$ cat src/rtl/strip_decoder_if.sv
// Byte write bus produced by strip_decoder; same shape as the strip_controller
// write port so a decoder can feed a controller directly.
interface strip_decoder_if #(
  parameter int ADDR_W = 8
);
  logic              write_en;
  logic [ADDR_W-1:0] write_addr;
  logic [7:0]        write_data;

  modport master (output write_en, write_addr, write_data);
  modport slave  (input  write_en, write_addr, write_data);
endinterface

$ cat src/rtl/strip_decoder.sv
// One-wire LED stream decoder: pulse-width bits to bytes, framed by a latch gap.
// Optional STRIP_DECODER_SYNC_EN adds a 2-flop synchroniser ahead of sampling.
module strip_decoder #(
  parameter int THIRD_CYCLES = 1,
  parameter int LATCH_CYCLES = 50,
  parameter int ADDR_W       = 8
) (
  input  logic              clk,
  input  logic              reset,
  input  logic              data_in,
  strip_decoder_if.master   wr,
  output logic              receiving,
  output logic              frame_done,
  output logic [ADDR_W:0]   frame_bytes,
  output logic              err,
  output logic              overflow
);
  localparam int CW = $clog2(LATCH_CYCLES + 1);
  localparam logic [CW-1:0]   LATCH_C    = CW'(LATCH_CYCLES);
  localparam logic [CW-1:0]   HIGH_MAX   = CW'(3 * THIRD_CYCLES);
  localparam logic [CW:0]     THREE_T    = (CW + 1)'(3 * THIRD_CYCLES);
  localparam logic [ADDR_W:0] BYTES_FULL = {1'b1, {ADDR_W{1'b0}}};

  typedef enum logic [2:0] {
    WAIT_GAP = 3'd0,
    IDLE     = 3'd1,
    HIGH     = 3'd2,
    LOW      = 3'd3,
    ERR      = 3'd4
  } state_t;

  state_t            state_r, state_s;
  logic              line_s, s_r, s_prev_r, rise_s, fall_s, gap_s, bit_s;
  logic [CW-1:0]     cnt_r, cnt_s;
  logic [7:0]        shift_r, shift_s;
  logic [2:0]        bits_r, bits_s;
  logic [ADDR_W:0]   bytes_r, bytes_s;
  logic              write_en_r, write_en_s;
  logic [ADDR_W-1:0] write_addr_r, write_addr_s;
  logic [7:0]        write_data_r, write_data_s;
  logic              receiving_r, receiving_s;
  logic              frame_done_r, frame_done_s;
  logic [ADDR_W:0]   frame_bytes_r, frame_bytes_s;
  logic              err_r, err_s;
  logic              overflow_r, overflow_s;

`ifdef STRIP_DECODER_SYNC_EN
  logic [1:0] sync_r;

  // two-flop synchroniser for an asynchronous line
  always_ff @(posedge clk) begin
    if (!reset) begin
      sync_r <= 2'b00;
    end else begin
      sync_r <= {sync_r[0], data_in};
    end
  end
  assign line_s = sync_r[1];
`else
  assign line_s = data_in;
`endif

  assign rise_s = s_r & ~s_prev_r;
  assign fall_s = ~s_r & s_prev_r;
  // cnt_r describes the level now held in s_prev_r
  assign gap_s  = ~s_prev_r & (cnt_r == LATCH_C);
  assign bit_s  = ({cnt_r, 1'b0} > THREE_T);
  assign cnt_s  = (s_r != s_prev_r) ? CW'(1) :
                  ((cnt_r == LATCH_C) ? cnt_r : cnt_r + CW'(1));

  // state register
  always_ff @(posedge clk) begin
    if (!reset) begin
      state_r <= WAIT_GAP;
    end else begin
      state_r <= state_s;
    end
  end

  // next state, datapath and output next values
  always_comb begin
    state_s       = state_r;
    shift_s       = shift_r;
    bits_s        = bits_r;
    bytes_s       = bytes_r;
    write_en_s    = 1'b0;
    write_addr_s  = write_addr_r;
    write_data_s  = write_data_r;
    receiving_s   = receiving_r;
    frame_done_s  = 1'b0;
    frame_bytes_s = frame_bytes_r;
    err_s         = 1'b0;
    overflow_s    = overflow_r;
    case (state_r)
      WAIT_GAP: begin
        if (gap_s && rise_s) begin
          state_s     = HIGH;
          receiving_s = 1'b1;
        end else if (gap_s) begin
          state_s = IDLE;
        end else begin
          state_s = WAIT_GAP;
        end
      end
      IDLE: begin
        if (rise_s) begin
          state_s     = HIGH;
          receiving_s = 1'b1;
        end else begin
          state_s = IDLE;
        end
      end
      HIGH: begin
        if (fall_s) begin
          shift_s = {shift_r[6:0], bit_s};
          bits_s  = bits_r + 3'd1;
          state_s = LOW;
          if (bits_r == 3'd7 && bytes_r == BYTES_FULL) begin
            overflow_s = 1'b1;
          end else if (bits_r == 3'd7) begin
            write_en_s   = 1'b1;
            write_addr_s = bytes_r[ADDR_W-1:0];
            write_data_s = {shift_r[6:0], bit_s};
            bytes_s      = bytes_r + (ADDR_W + 1)'(1);
          end else begin
            write_en_s = 1'b0;
          end
        end else if (cnt_r >= HIGH_MAX) begin
          // this cycle is still high, so the pulse is longer than a bit period
          state_s     = ERR;
          err_s       = 1'b1;
          receiving_s = 1'b0;
          shift_s     = 8'h00;
          bits_s      = 3'd0;
          bytes_s     = '0;
        end else begin
          state_s = HIGH;
        end
      end
      LOW: begin
        if (gap_s) begin
          if (bits_r != 3'd0) begin
            err_s = 1'b1;
          end else if (bytes_r != '0) begin
            frame_done_s  = 1'b1;
            frame_bytes_s = bytes_r;
          end else begin
            frame_done_s = 1'b0;
          end
          shift_s = 8'h00;
          bits_s  = 3'd0;
          bytes_s = '0;
          if (rise_s) begin
            state_s     = HIGH;
            receiving_s = 1'b1;
          end else begin
            state_s     = IDLE;
            receiving_s = 1'b0;
          end
        end else if (rise_s) begin
          state_s = HIGH;
        end else begin
          state_s = LOW;
        end
      end
      ERR: begin
        state_s = WAIT_GAP;
      end
      default: begin
        state_s = WAIT_GAP;
      end
    endcase
  end

  // line sampling, counters and registered outputs
  always_ff @(posedge clk) begin
    if (!reset) begin
      s_r           <= 1'b0;
      s_prev_r      <= 1'b0;
      cnt_r         <= '0;
      shift_r       <= 8'h00;
      bits_r        <= 3'd0;
      bytes_r       <= '0;
      write_en_r    <= 1'b0;
      write_addr_r  <= '0;
      write_data_r  <= 8'h00;
      receiving_r   <= 1'b0;
      frame_done_r  <= 1'b0;
      frame_bytes_r <= '0;
      err_r         <= 1'b0;
      overflow_r    <= 1'b0;
    end else begin
      s_r           <= line_s;
      s_prev_r      <= s_r;
      cnt_r         <= cnt_s;
      shift_r       <= shift_s;
      bits_r        <= bits_s;
      bytes_r       <= bytes_s;
      write_en_r    <= write_en_s;
      write_addr_r  <= write_addr_s;
      write_data_r  <= write_data_s;
      receiving_r   <= receiving_s;
      frame_done_r  <= frame_done_s;
      frame_bytes_r <= frame_bytes_s;
      err_r         <= err_s;
      overflow_r    <= overflow_s;
    end
  end

  assign wr.write_en   = write_en_r;
  assign wr.write_addr = write_addr_r;
  assign wr.write_data = write_data_r;
  assign receiving     = receiving_r;
  assign frame_done    = frame_done_r;
  assign frame_bytes   = frame_bytes_r;
  assign err           = err_r;
  assign overflow      = overflow_r;
endmodule

$ cat src/flat_wrapper.sv
// flat-port wrapper written by rule: the top's interface ports become plain ports
module strip_decoder_flat 
#(
  parameter int THIRD_CYCLES = 1,
  parameter int LATCH_CYCLES = 50,
  parameter int ADDR_W       = 8
)
  (clk, reset, data_in, receiving, frame_done, frame_bytes, err, overflow, wr_write_en, wr_write_addr, wr_write_data);
  strip_decoder_if #(.ADDR_W(ADDR_W)) wr_i ();
  input  logic clk;
  input  logic reset;
  input  logic data_in;
  output logic receiving;
  output logic frame_done;
  output logic [ADDR_W:0] frame_bytes;
  output logic err;
  output logic overflow;
  output wire logic [$bits(wr_i.write_en)-1:0] wr_write_en;
  output wire logic [$bits(wr_i.write_addr)-1:0] wr_write_addr;
  output wire logic [$bits(wr_i.write_data)-1:0] wr_write_data;
  assign wr_write_en = wr_i.write_en;
  assign wr_write_addr = wr_i.write_addr;
  assign wr_write_data = wr_i.write_data;
  strip_decoder #(.THIRD_CYCLES(THIRD_CYCLES), .LATCH_CYCLES(LATCH_CYCLES), .ADDR_W(ADDR_W)) u_core (.clk(clk), .reset(reset), .data_in(data_in), .wr(wr_i), .receiving(receiving), .frame_done(frame_done), .frame_bytes(frame_bytes), .err(err), .overflow(overflow));
endmodule
$ cat config.mk
export PLATFORM = ihp-sg13g2
export DESIGN_NAME = strip_decoder_flat
export DESIGN_NICKNAME = d
export VERILOG_FILES = /design/src/rtl/strip_decoder_if.sv /design/src/rtl/strip_decoder.sv /design/src/flat_wrapper.sv
export SDC_FILE = /design/constraint.sdc
export NUM_CORES = 1
export LEC_CHECK = 0
export BUFFER_PORTS_ARGS = -buffer_cell sg13g2_buf_2
export CELL_PAD_IN_SITES_DETAIL_PLACEMENT = 0
export CELL_PAD_IN_SITES_GLOBAL_PLACEMENT = 2
export CORE_ASPECT_RATIO = 2
export CORE_MARGIN = 17
export CORE_UTILIZATION = 37
export DETAILED_ROUTE_END_ITERATION = 16
export PLACE_DENSITY = 0.78
export SLEW_MARGIN = 15
export SYNTH_ARGS = -nofsm -noshare
export SYNTH_HDL_FRONTEND = slang
export SYNTH_SLANG_ARGS = --single-unit
export TNS_END_PERCENT = 100
$ cat constraint.sdc
create_clock -name clk -period 2.9 [get_ports clk]
set_input_delay 0.58 -clock clk [delete_from_list [all_inputs] [get_ports clk]]
set_output_delay 0.58 -clock clk [all_outputs]
set_load 0.02 [all_outputs]
==> results of run 1 <==
[registers in the layout (all words and copies together), names as in the netlist]
register	flops
u_core.overflow	1
u_core.cnt_r	6
u_core.wr.write_addr	8
u_core.s_prev_r	1
u_core.frame_bytes	9
u_core.state_r	3
u_core.wr.write_data	8
u_core.receiving	1
u_core.bits_r	3
u_core.frame_done	1
u_core.err	1
u_core.wr.write_en	1
u_core.bytes_r	9
u_core.shift_r	7
u_core.s_r	1
[stage by stage]
| stage | cells | hold WS, ns | power [mW] | worst slack, ns | area, sq um |
|---|---|---|---|---|---|
| 2_1_floorplan | 390 | 0.273 | 1.16 | 1.77 | 6010 |
| 3_3_place_gp | 426 | 0.285 | 1.18 | 1.16 | 6210 |
| 3_5_place_dp | 426 | 0.295 | 1.18 | 1.16 | 6210 |
| 4_1_cts | 447 | 0.302 | 2.32 | 1.16 | 6980 |
| 5_1_grt | 447 | 0.319 | 2.36 | 0.995 | 6980 |
| 6_report | 447 | 0.295 | 2.30 | 1.18 | 6980 |
[cells by family after synthesis]
kind of cell           count (synthesis)  share of synthesized area
AO/OA/AOI/OAI                         64                      0.108
XOR/XNOR                               6                     0.0156
buffers and inverters                 29                     0.0572
flip-flops                            60                      0.526
multiplexers                          11                     0.0361
other                                  1                    0.00130
AND/OR/NAND/NOR                      160                      0.256
[report_power, final]
part / switching [mW] / internal, mW
Combinational: 0.0286 / 0.00961
Clock: 0.304 / 0.827
Sequential: 0.00303 / 1.13
Total: 0.336 / 1.96
[routing by layer]
metal   vias to the layer above  part of all wire
Metal5                        -                 0
Metal4                        0             0.023
Metal3                       38              0.36
Metal2                     1029              0.61
Metal1                     1344                 -
[layout make-up]
class | instances | area, sq um
inverter | 10 | 54.4
clock buffer | 17 | 749
timing repair buffer | 55 | 457
multi-input combinational | 241 | 2320
fill | 907 | 7720
clock inverter | 4 | 21.8
sequential | 60 | 2940
tie | 60 | 435
[layout by cell type (no fill, tap or decap), types with 6 or more instances in the layout]
cell type,n
dfrbpq_1,60
tiehi,60
nand2_1,57
a21oi_1,39
buf_2,32
nor2_1,26
buf_1,23
o21ai_1,17
buf_16,16
and2_1,15
inv_1,14
nand3_1,12
mux2_1,10
or2_1,9
nor3_1,7
nor2b_1,6
[worst paths after layout]
path | startpoint | end | slack, ns | cells past startpoint
min reg2reg | u_core.overflow | u_core.overflow | 0.30 | 2
max | u_core.state_r[1] | u_core.wr.write_addr[1] | 1.18 | 7
min | u_core.overflow | u_core.overflow | 0.30 | 2
max reg2reg | u_core.state_r[1] | u_core.wr.write_addr[1] | 1.18 | 7
[tightest hold or removal path, cell delays in order, from the launching register on]
cell      delay (ns)
dfrbpq_1        0.18
a21oi_1         0.05
nor2_1          0.03
==> results.py, run 1 <==
metrics = {
    "floorplan": {
        "tap_cells": 0,
        "num_io_pins": 33,
        "core_sq_mm": 0.0147,
        "die_area_sq_mm": 0.0251,
        "dieWidth_microns": 121,
        "initial_utilization": 0.380,
        "rows": 45,
        "die_h_microns": 208,
    },
    "synth": {
        "post-synth-top-count-cell": "dfrbpq_1",
        "synth_area_leaders": "dfrbpq_1 (53%), nand2_1 (7.4%), a21oi_1 (6.3%)",
        "syn_area_sq_mm": 0.00559,
        "ys_seq_area_frac": 0.526,
        "synth.top_cell.area_share": 0.526,
        "synth_common_cells": "dfrbpq_1 (60), nand2_1 (57), a21oi_1 (39)",
        "avgSynthCellArea_sq_um": 16.9,
        "syn_inst": 331,
        "yosys_register_bits": 60,
        "synth_warnings": 1,
        "ys.flop_type": "dfrbpq_1",
        "synth_top_cell_by_area": "dfrbpq_1",
        "ys_types": 35,
    },
    "route": {
        "wl_metal3_microns": 3580,
        "drc": 0,
        "wl_metal4_microns": 222,
        "vias": 2411,
        "dr.pass1.iters": 4,
        "drt_iter0_markers": 134,
        "wl_per_cell_microns": 21.9,
        "wl_microns": 9800,
        "ant_nets": 0,
        "metal2Wirelength_microns": 6000,
        "vias_per_cell": 5.39,
    },
    "sta": {
        "min_period_ns": 1.72,
        "drv_slew": 0,
        "report.final.setup_viol": 0,
        "rsz0062_at_grt": "no",
        "drv_fanout": 1,
        "setup_tns_ns": 0,
        "max_freq_ghz": 0.580,
        "period_share": 0.594,
        "hold_viol_final": 0,
        "fin_skew_ns": 0.00478,
        "tightest_slew_ns": 0.363,
        "slew_headroom": 0.855,
    },
    "setup_path": {
        "crit_top_cell": "buf_1",
        "cp_max_fo": 8,
        "critPathMaxStageDelay_ns": 0.30,
        "required_ns": 3.06,
        "path_buf_inv": 2,
        "critPathLaunchType": "register",
        "worstSetupPathType": "register to register",
        "cpMaxStageDelayCell": "nor4_2",
        "critPathArrivalTime_ns": 1.88,
        "path_cells": "nand2b_1 > nor4_2 > and2_1 > buf_1 > buf_1 > nand2_1 > a21oi_1",
        "crit_path_end_kind": "register",
        "critical-path-top-delay-family": "simple AND/OR/NAND/NOR gates",
    },
    "cts": {
        "cts_hold_buf": 0,
        "ctsLongestPathBuffers": 2,
        "clk_pin_slew_ns": 0.03,
        "post_cts_resized": 0,
        "cts_tree": "done",
        "clockRootBuffer": "buf_8",
        "clock-sinks": 60,
        "cts_buffers": 17,
        "clk_latency_ns": 0.29,
        "htree_levels": 4,
        "cts_setup_buffers": 0,
    },
    "pwr": {
        "ir_drop_mv": 2.28,
        "p_leak_nw": 514,
        "power-per-cell-area_mw_per_mm2": 329,
    },
    "layout": {
        "n_antenna_cell": 0,
        "drive_gt1_frac": 0.130,
        "syn_to_final_growth_pct": 24.9,
        "nets": 448,
        "utilization": 0.475,
    },
    "global_route": {
        "metal4_usage": 0.000183,
        "grtUsageTotal": 0.0574,
        "grt_pass1_wl_microns": 15600,
        "first_global_vias": 2438,
        "use_metal2": 0.161,
        "grt_antenna_before_repair": 0,
        "top_usage_layer": "Metal2",
        "grt_max_degree": 17,
        "grt_use_metal3": 0.0770,
        "grt_remaining_overflow": 0,
    },
    "placement": {
        "port_buffers": 32,
        "dp_hpwl_microns": 7660,
        "gp_congestion": 0.452,
    },
    "job": {
        "drv_cap": 0,
    },
    "run_status": {
        "violations": "fanout limit",
        "status": "finished, violations left",
    },
    "min_path": {
        "hp-class": "register to register",
    },
}
Note: power is estimated with default switching activity, not from simulation.
==> inputs of run 2 (changes only) <==
clock period = 1.6 ns   (was 2.9 ns; I/O delays follow)
==> run 2 against run 1 <==
The flow still finishes with violations (fanout limit). Flip-flop and latch count unchanged. Sequential power grew 81%. Non-clock buffer count is 8 higher. Utilization grew 0.42 points. Sequential share of layout area down 0.37 points. Clock skew fell by 0.00071 ns. Final area up 0.88%. Hold slack lost 0.11 ns. Critical path depth fell by 1. Critical endpoint is now u_core.wr.write_data[2].
==> results.py, run 2 (synthesis gave the netlist of run 1 again) <==
metrics = {
    "global_route": {
        "grt_remaining_overflow": 0,
        "grt_pass1_wl_microns": 16100,
        "grt_max_degree": 17,
        "grt_antenna_before_repair": 0,
        "grtUsageTotal": 0.0593,
        "first_global_vias": 2524,
    },
    "placement": {
        "gp_congestion": 0.458,
        "dp_hpwl_microns": 7870,
        "placed_cell_area_sq_mm": 0.00627,
        "port_buffers": 32,
        "dp_cells": 434,
    },
    "route": {
        "ant_nets": 0,
        "vias_per_cell": 5.45,
        "vias": 2480,
        "wl_metal3_microns": 3630,
        "metal2Wirelength_microns": 5980,
        "drt_iter0_markers": 98,
        "dr.pass1.iters": 4,
        "wl_metal4_microns": 441,
        "wl_per_cell_microns": 22.1,
        "drc": 0,
        "wl_microns": 10100,
    },
    "job": {
        "drv_cap": 0,
    },
    "sta": {
        "max_freq_ghz": 0.718,
        "tightest_slew_ns": 0.250,
        "setup_tns_ns": 0,
        "hold_viol_final": 0,
        "min_period_ns": 1.39,
        "rsz0062_at_grt": "no",
        "slew_headroom": 0.900,
        "hold_ws_ns": 0.186,
        "drv_fanout": 1,
        "report.final.setup_viol": 0,
        "fin_skew_ns": 0.00407,
        "drv_slew": 0,
        "period_share": 0.870,
    },
    "floorplan": {
        "tap_cells": 0,
        "core_sq_mm": 0.0147,
        "die_h_microns": 208,
        "initial_utilization": 0.380,
        "num_io_pins": 33,
        "rows": 45,
        "die_area_sq_mm": 0.0251,
        "dieWidth_microns": 121,
    },
    "cts": {
        "cts_tree": "done",
        "cts_hold_buf": 0,
        "clk_pin_slew_ns": 0.03,
        "post_cts_resized": 0,
        "cts_buffers": 17,
        "clock-sinks": 60,
        "ctsLongestPathBuffers": 2,
        "clk_latency_ns": 0.29,
        "cts_setup_buffers": 0,
        "htree_levels": 4,
        "clockRootBuffer": "buf_8",
    },
    "layout": {
        "design_area_sq_mm": 0.00704,
        "drive_gt1_frac": 0.132,
        "nets": 456,
        "layoutNonFillerInstCount": 455,
        "n_antenna_cell": 0,
        "final_cell_mix": "dfrbpq_1 (60), tiehi (60), nand2_1 (57)",
        "syn_to_final_growth_pct": 26.0,
    },
    "setup_path": {
        "worstSetupPathType": "register to register",
        "path_cells": "nand2b_1 > nor4_2 > and2_1 > buf_1 > nand2_1 > a21oi_1",
        "cpMaxStageDelayCell": "dfrbpq_1",
        "crit_path_end_kind": "register",
        "cp_max_fo": 8,
        "critPathMaxStageDelay_ns": 0.26,
        "reg2reg_slack_ns": 0.21,
        "required_ns": 1.76,
        "path_buf_inv": 1,
        "critical-path-top-delay-family": "simple AND/OR/NAND/NOR gates",
        "critPathLaunch": "u_core.state_r[1]",
        "r2r-start": "u_core.state_r[1]",
        "critPathLaunchType": "register",
        "critPathArrivalTime_ns": 1.55,
    },
    "min_path": {
        "hp-class": "input pin to register",
        "hp-start": "data_in",
    },
    "run_status": {
        "status": "finished, violations left",
        "violations": "fanout limit",
    },
    "pwr": {
        "ir_drop_mv": 5.51,
        "power-per-cell-area_mw_per_mm2": 592,
        "p_leak_nw": 511,
    },
}
[run 2: final cells by class]
type | instances | area (sq um)
clock buffer | 17 | 749
clock inverter | 4 | 21.8
fill | 892 | 7660
inverter | 10 | 54.4
multi-input combinational | 241 | 2320
sequential | 60 | 2940
tie | 60 | 435
timing repair buffer | 63 | 519
[run 2: through the flow]
stage / power (mW) / setup WS, ns / utilization
floorplan: 2.11 / 0.468 / -
global placement: 2.13 / 0.225 / 0.427
detailed placement: 2.13 / 0.151 / 0.427
CTS: 4.22 / 0.146 / 0.479
global route: 4.30 / 0.0276 / 0.479
finish: 4.17 / 0.208 / 0.479
[run 2: per-layer routing]
| layer | global-route usage | part of all wire |
|---|---|---|
| Metal2 | 0.169 | 0.59 |
| Metal5 | 0 | 0 |
| Metal4 | 0.00183 | 0.044 |
| Metal3 | 0.0767 | 0.36 |
[run 2: path summary, 6_finish.rpt]
check | to | cells past startpoint
worst max-delay path | u_core.wr.write_data[2] | 6
worst max register to register | u_core.wr.write_data[2] | 6
worst min register to register | u_core.overflow | 2
worst min-delay path | u_core.s_r | 2
[run 2: worst reg2reg max path, stage by stage, from the launching register on]
cell and delay (ns):
dfrbpq_1 0.26, nand2b_1 0.18, nor4_2 0.24, and2_1 0.23
buf_1 0.20, nand2_1 0.09, a21oi_1 0.07
[run 2: where the power goes]
part	internal, mW	total, mW	switching (mW)
Clock	1.50	2.05	0.552
Combinational	0.0177	0.0699	0.0521
Sequential	2.04	2.05	0.00610
==> inputs of run 3 (changes only) <==
--- a/config.mk
+++ b/config.mk
@@ -6,4 +6,5 @@
 export NUM_CORES = 1
 export LEC_CHECK = 0
+export ABC_CLOCK_PERIOD_IN_PS = 1600
 export BUFFER_PORTS_ARGS = -buffer_cell sg13g2_buf_2
 export CELL_PAD_IN_SITES_DETAIL_PLACEMENT = 0
@@ -13,5 +14,5 @@
 export CORE_UTILIZATION = 37
 export DETAILED_ROUTE_END_ITERATION = 16
-export PLACE_DENSITY = 0.78
+export PLACE_DENSITY = 0.74
 export SLEW_MARGIN = 15
 export SYNTH_ARGS = -nofsm -noshare
==> constraint.sdc (replaced) <==
create_clock -name clk -period 1.6 [get_ports clk]
set_input_delay 0.48 -clock clk [delete_from_list [all_inputs] [get_ports clk]]
set_output_delay 0.48 -clock clk [all_outputs]
set_load 0.02 [all_outputs]
==> run 3 against run 2 <==
The run still ends with fanout limit unresolved. Non-clock buffer count rose by 6. Hold slack better by 0.10 ns. Worst setup slack got worse by 0.0086 ns. Utilization up 0.28 points. Sequential share of layout area down 0.25 points. Critical path depth grew 1. Clock power hardly changed. Largest power group unchanged.
==> results.py, run 3 (synthesis gave the netlist of run 1 again) <==
metrics = {
    "route": {
        "wl_metal4_microns": 260,
        "wl_metal3_microns": 3690,
        "metal2Wirelength_microns": 6080,
        "vias": 2511,
        "drt_iter0_markers": 172,
        "top_layer_used": "Metal5",
        "dr.pass1.iters": 4,
        "ant_nets": 0,
        "wl_per_cell_microns": 21.8,
        "wl_microns": 10000,
        "vias_per_cell": 5.45,
        "drc": 0,
    },
    "floorplan": {
        "num_io_pins": 33,
        "die_area_sq_mm": 0.0251,
        "initial_utilization": 0.380,
        "tap_cells": 0,
        "core_sq_mm": 0.0147,
        "dieWidth_microns": 121,
        "die_h_microns": 208,
        "rows": 45,
    },
    "sta": {
        "hold_viol_final": 0,
        "fin_skew_ns": 0.00988,
        "min_period_ns": 1.40,
        "report.final.setup_viol": 0,
        "max_freq_ghz": 0.714,
        "slew_headroom": 0.898,
        "rsz0062_at_grt": "no",
        "tightest_slew_ns": 0.255,
        "setup_tns_ns": 0,
        "drv_slew": 0,
        "period_share": 0.876,
        "drv_fanout": 1,
    },
    "run_status": {
        "status": "finished, violations left",
        "violations": "fanout limit",
    },
    "global_route": {
        "grt_pass1_wl_microns": 16100,
        "grt_antenna_before_repair": 0,
        "grt_max_degree": 17,
        "grt_remaining_overflow": 0,
        "grtUsageTotal": 0.0595,
        "first_global_vias": 2611,
    },
    "placement": {
        "port_buffers": 32,
        "dp_hpwl_microns": 7970,
        "gp_congestion": 0.450,
    },
    "min_path": {
        "hp-class": "register to register",
    },
    "cts": {
        "cts_buffers": 17,
        "cts_setup_buffers": 0,
        "clk_pin_slew_ns": 0.03,
        "clockRootBuffer": "buf_8",
        "clock-sinks": 60,
        "htree_levels": 4,
        "cts_hold_buf": 0,
        "ctsLongestPathBuffers": 2,
        "post_cts_resized": 0,
        "clk_latency_ns": 0.29,
        "cts_tree": "done",
    },
    "layout": {
        "drive_gt1_frac": 0.128,
        "n_antenna_cell": 0,
        "syn_to_final_growth_pct": 26.8,
        "nets": 462,
        "final_cell_mix": "dfrbpq_1 (60), tiehi (60), nand2_1 (57)",
        "utilization": 0.482,
    },
    "setup_path": {
        "path_buf_inv": 2,
        "cp_max_fo": 8,
        "critical-path-top-delay-family": "simple AND/OR/NAND/NOR gates",
        "worstSetupPathType": "register to register",
        "critPathArrivalTime_ns": 1.57,
        "critPathLaunchType": "register",
        "path_cells": "nor4_2 > nand3_1 > a22oi_1 > buf_2 > buf_1 > or2_1 > a21oi_1",
        "cpMaxStageDelayCell": "nor4_2",
        "critPathMaxStageDelay_ns": 0.27,
        "crit_path_end_kind": "register",
        "required_ns": 1.77,
    },
    "pwr": {
        "p_leak_nw": 510,
        "ir_drop_mv": 9.51,
        "power-per-cell-area_mw_per_mm2": 587,
    },
    "job": {
        "drv_cap": 0,
    },
}
## run 3: where the power goes
part           switching (mW)  internal, mW
Combinational          0.0530        0.0178
Sequential            0.00566          2.04
Clock                   0.544          1.50
Total                   0.602          3.56
## run 3: path summary, 6_finish.rpt
check             startpoint           endpoint  slack (ns)  cells past startpoint
min          u_core.overflow    u_core.overflow        0.29                      2
max          u_core.cnt_r[2]  u_core.shift_r[4]        0.20                      7
max reg2reg  u_core.cnt_r[2]  u_core.shift_r[4]        0.20                      7
min reg2reg  u_core.overflow    u_core.overflow        0.29                      2
## run 3: stage by stage
stage | setup slack (ns) | power (mW) | instances | hold WS [ns] | instance area, sq um
floorplan | 0.468 | 2.11 | 390 | 0.273 | 6010
global placement | 0.222 | 2.13 | 440 | 0.287 | 6310
detailed placement | 0.193 | 2.13 | 440 | 0.285 | 6310
CTS | 0.200 | 4.20 | 461 | 0.295 | 7080
global route | 0.0818 | 4.27 | 461 | 0.312 | 7080
finish | 0.199 | 4.16 | 461 | 0.287 | 7080
## run 3: cell type report
type | instances | area (sq um)
inverters | 10 | 54.4
fillers | 889 | 7620
flip-flops and latches | 60 | 2940
tie cells | 60 | 435
clock buffers | 17 | 749
repair buffers | 69 | 561
clock inverters | 4 | 21.8
multi-input cells | 241 | 2320
## run 3: per-layer routing
metal / vias up / track usage
Metal3: 56 / 0.0798
Metal1: 1374 / -
Metal5: - / 0
Metal2: 1079 / 0.167
Metal4: 2 / 0.000183
## run 3: worst reg2reg max path, stage by stage (launching register included)
cell and delay (ns):
dfrbpq_1 0.22, nor4_2 0.27, nand3_1 0.13, a22oi_1 0.17, buf_2 0.17, buf_1 0.16, or2_1 0.11, a21oi_1 0.06
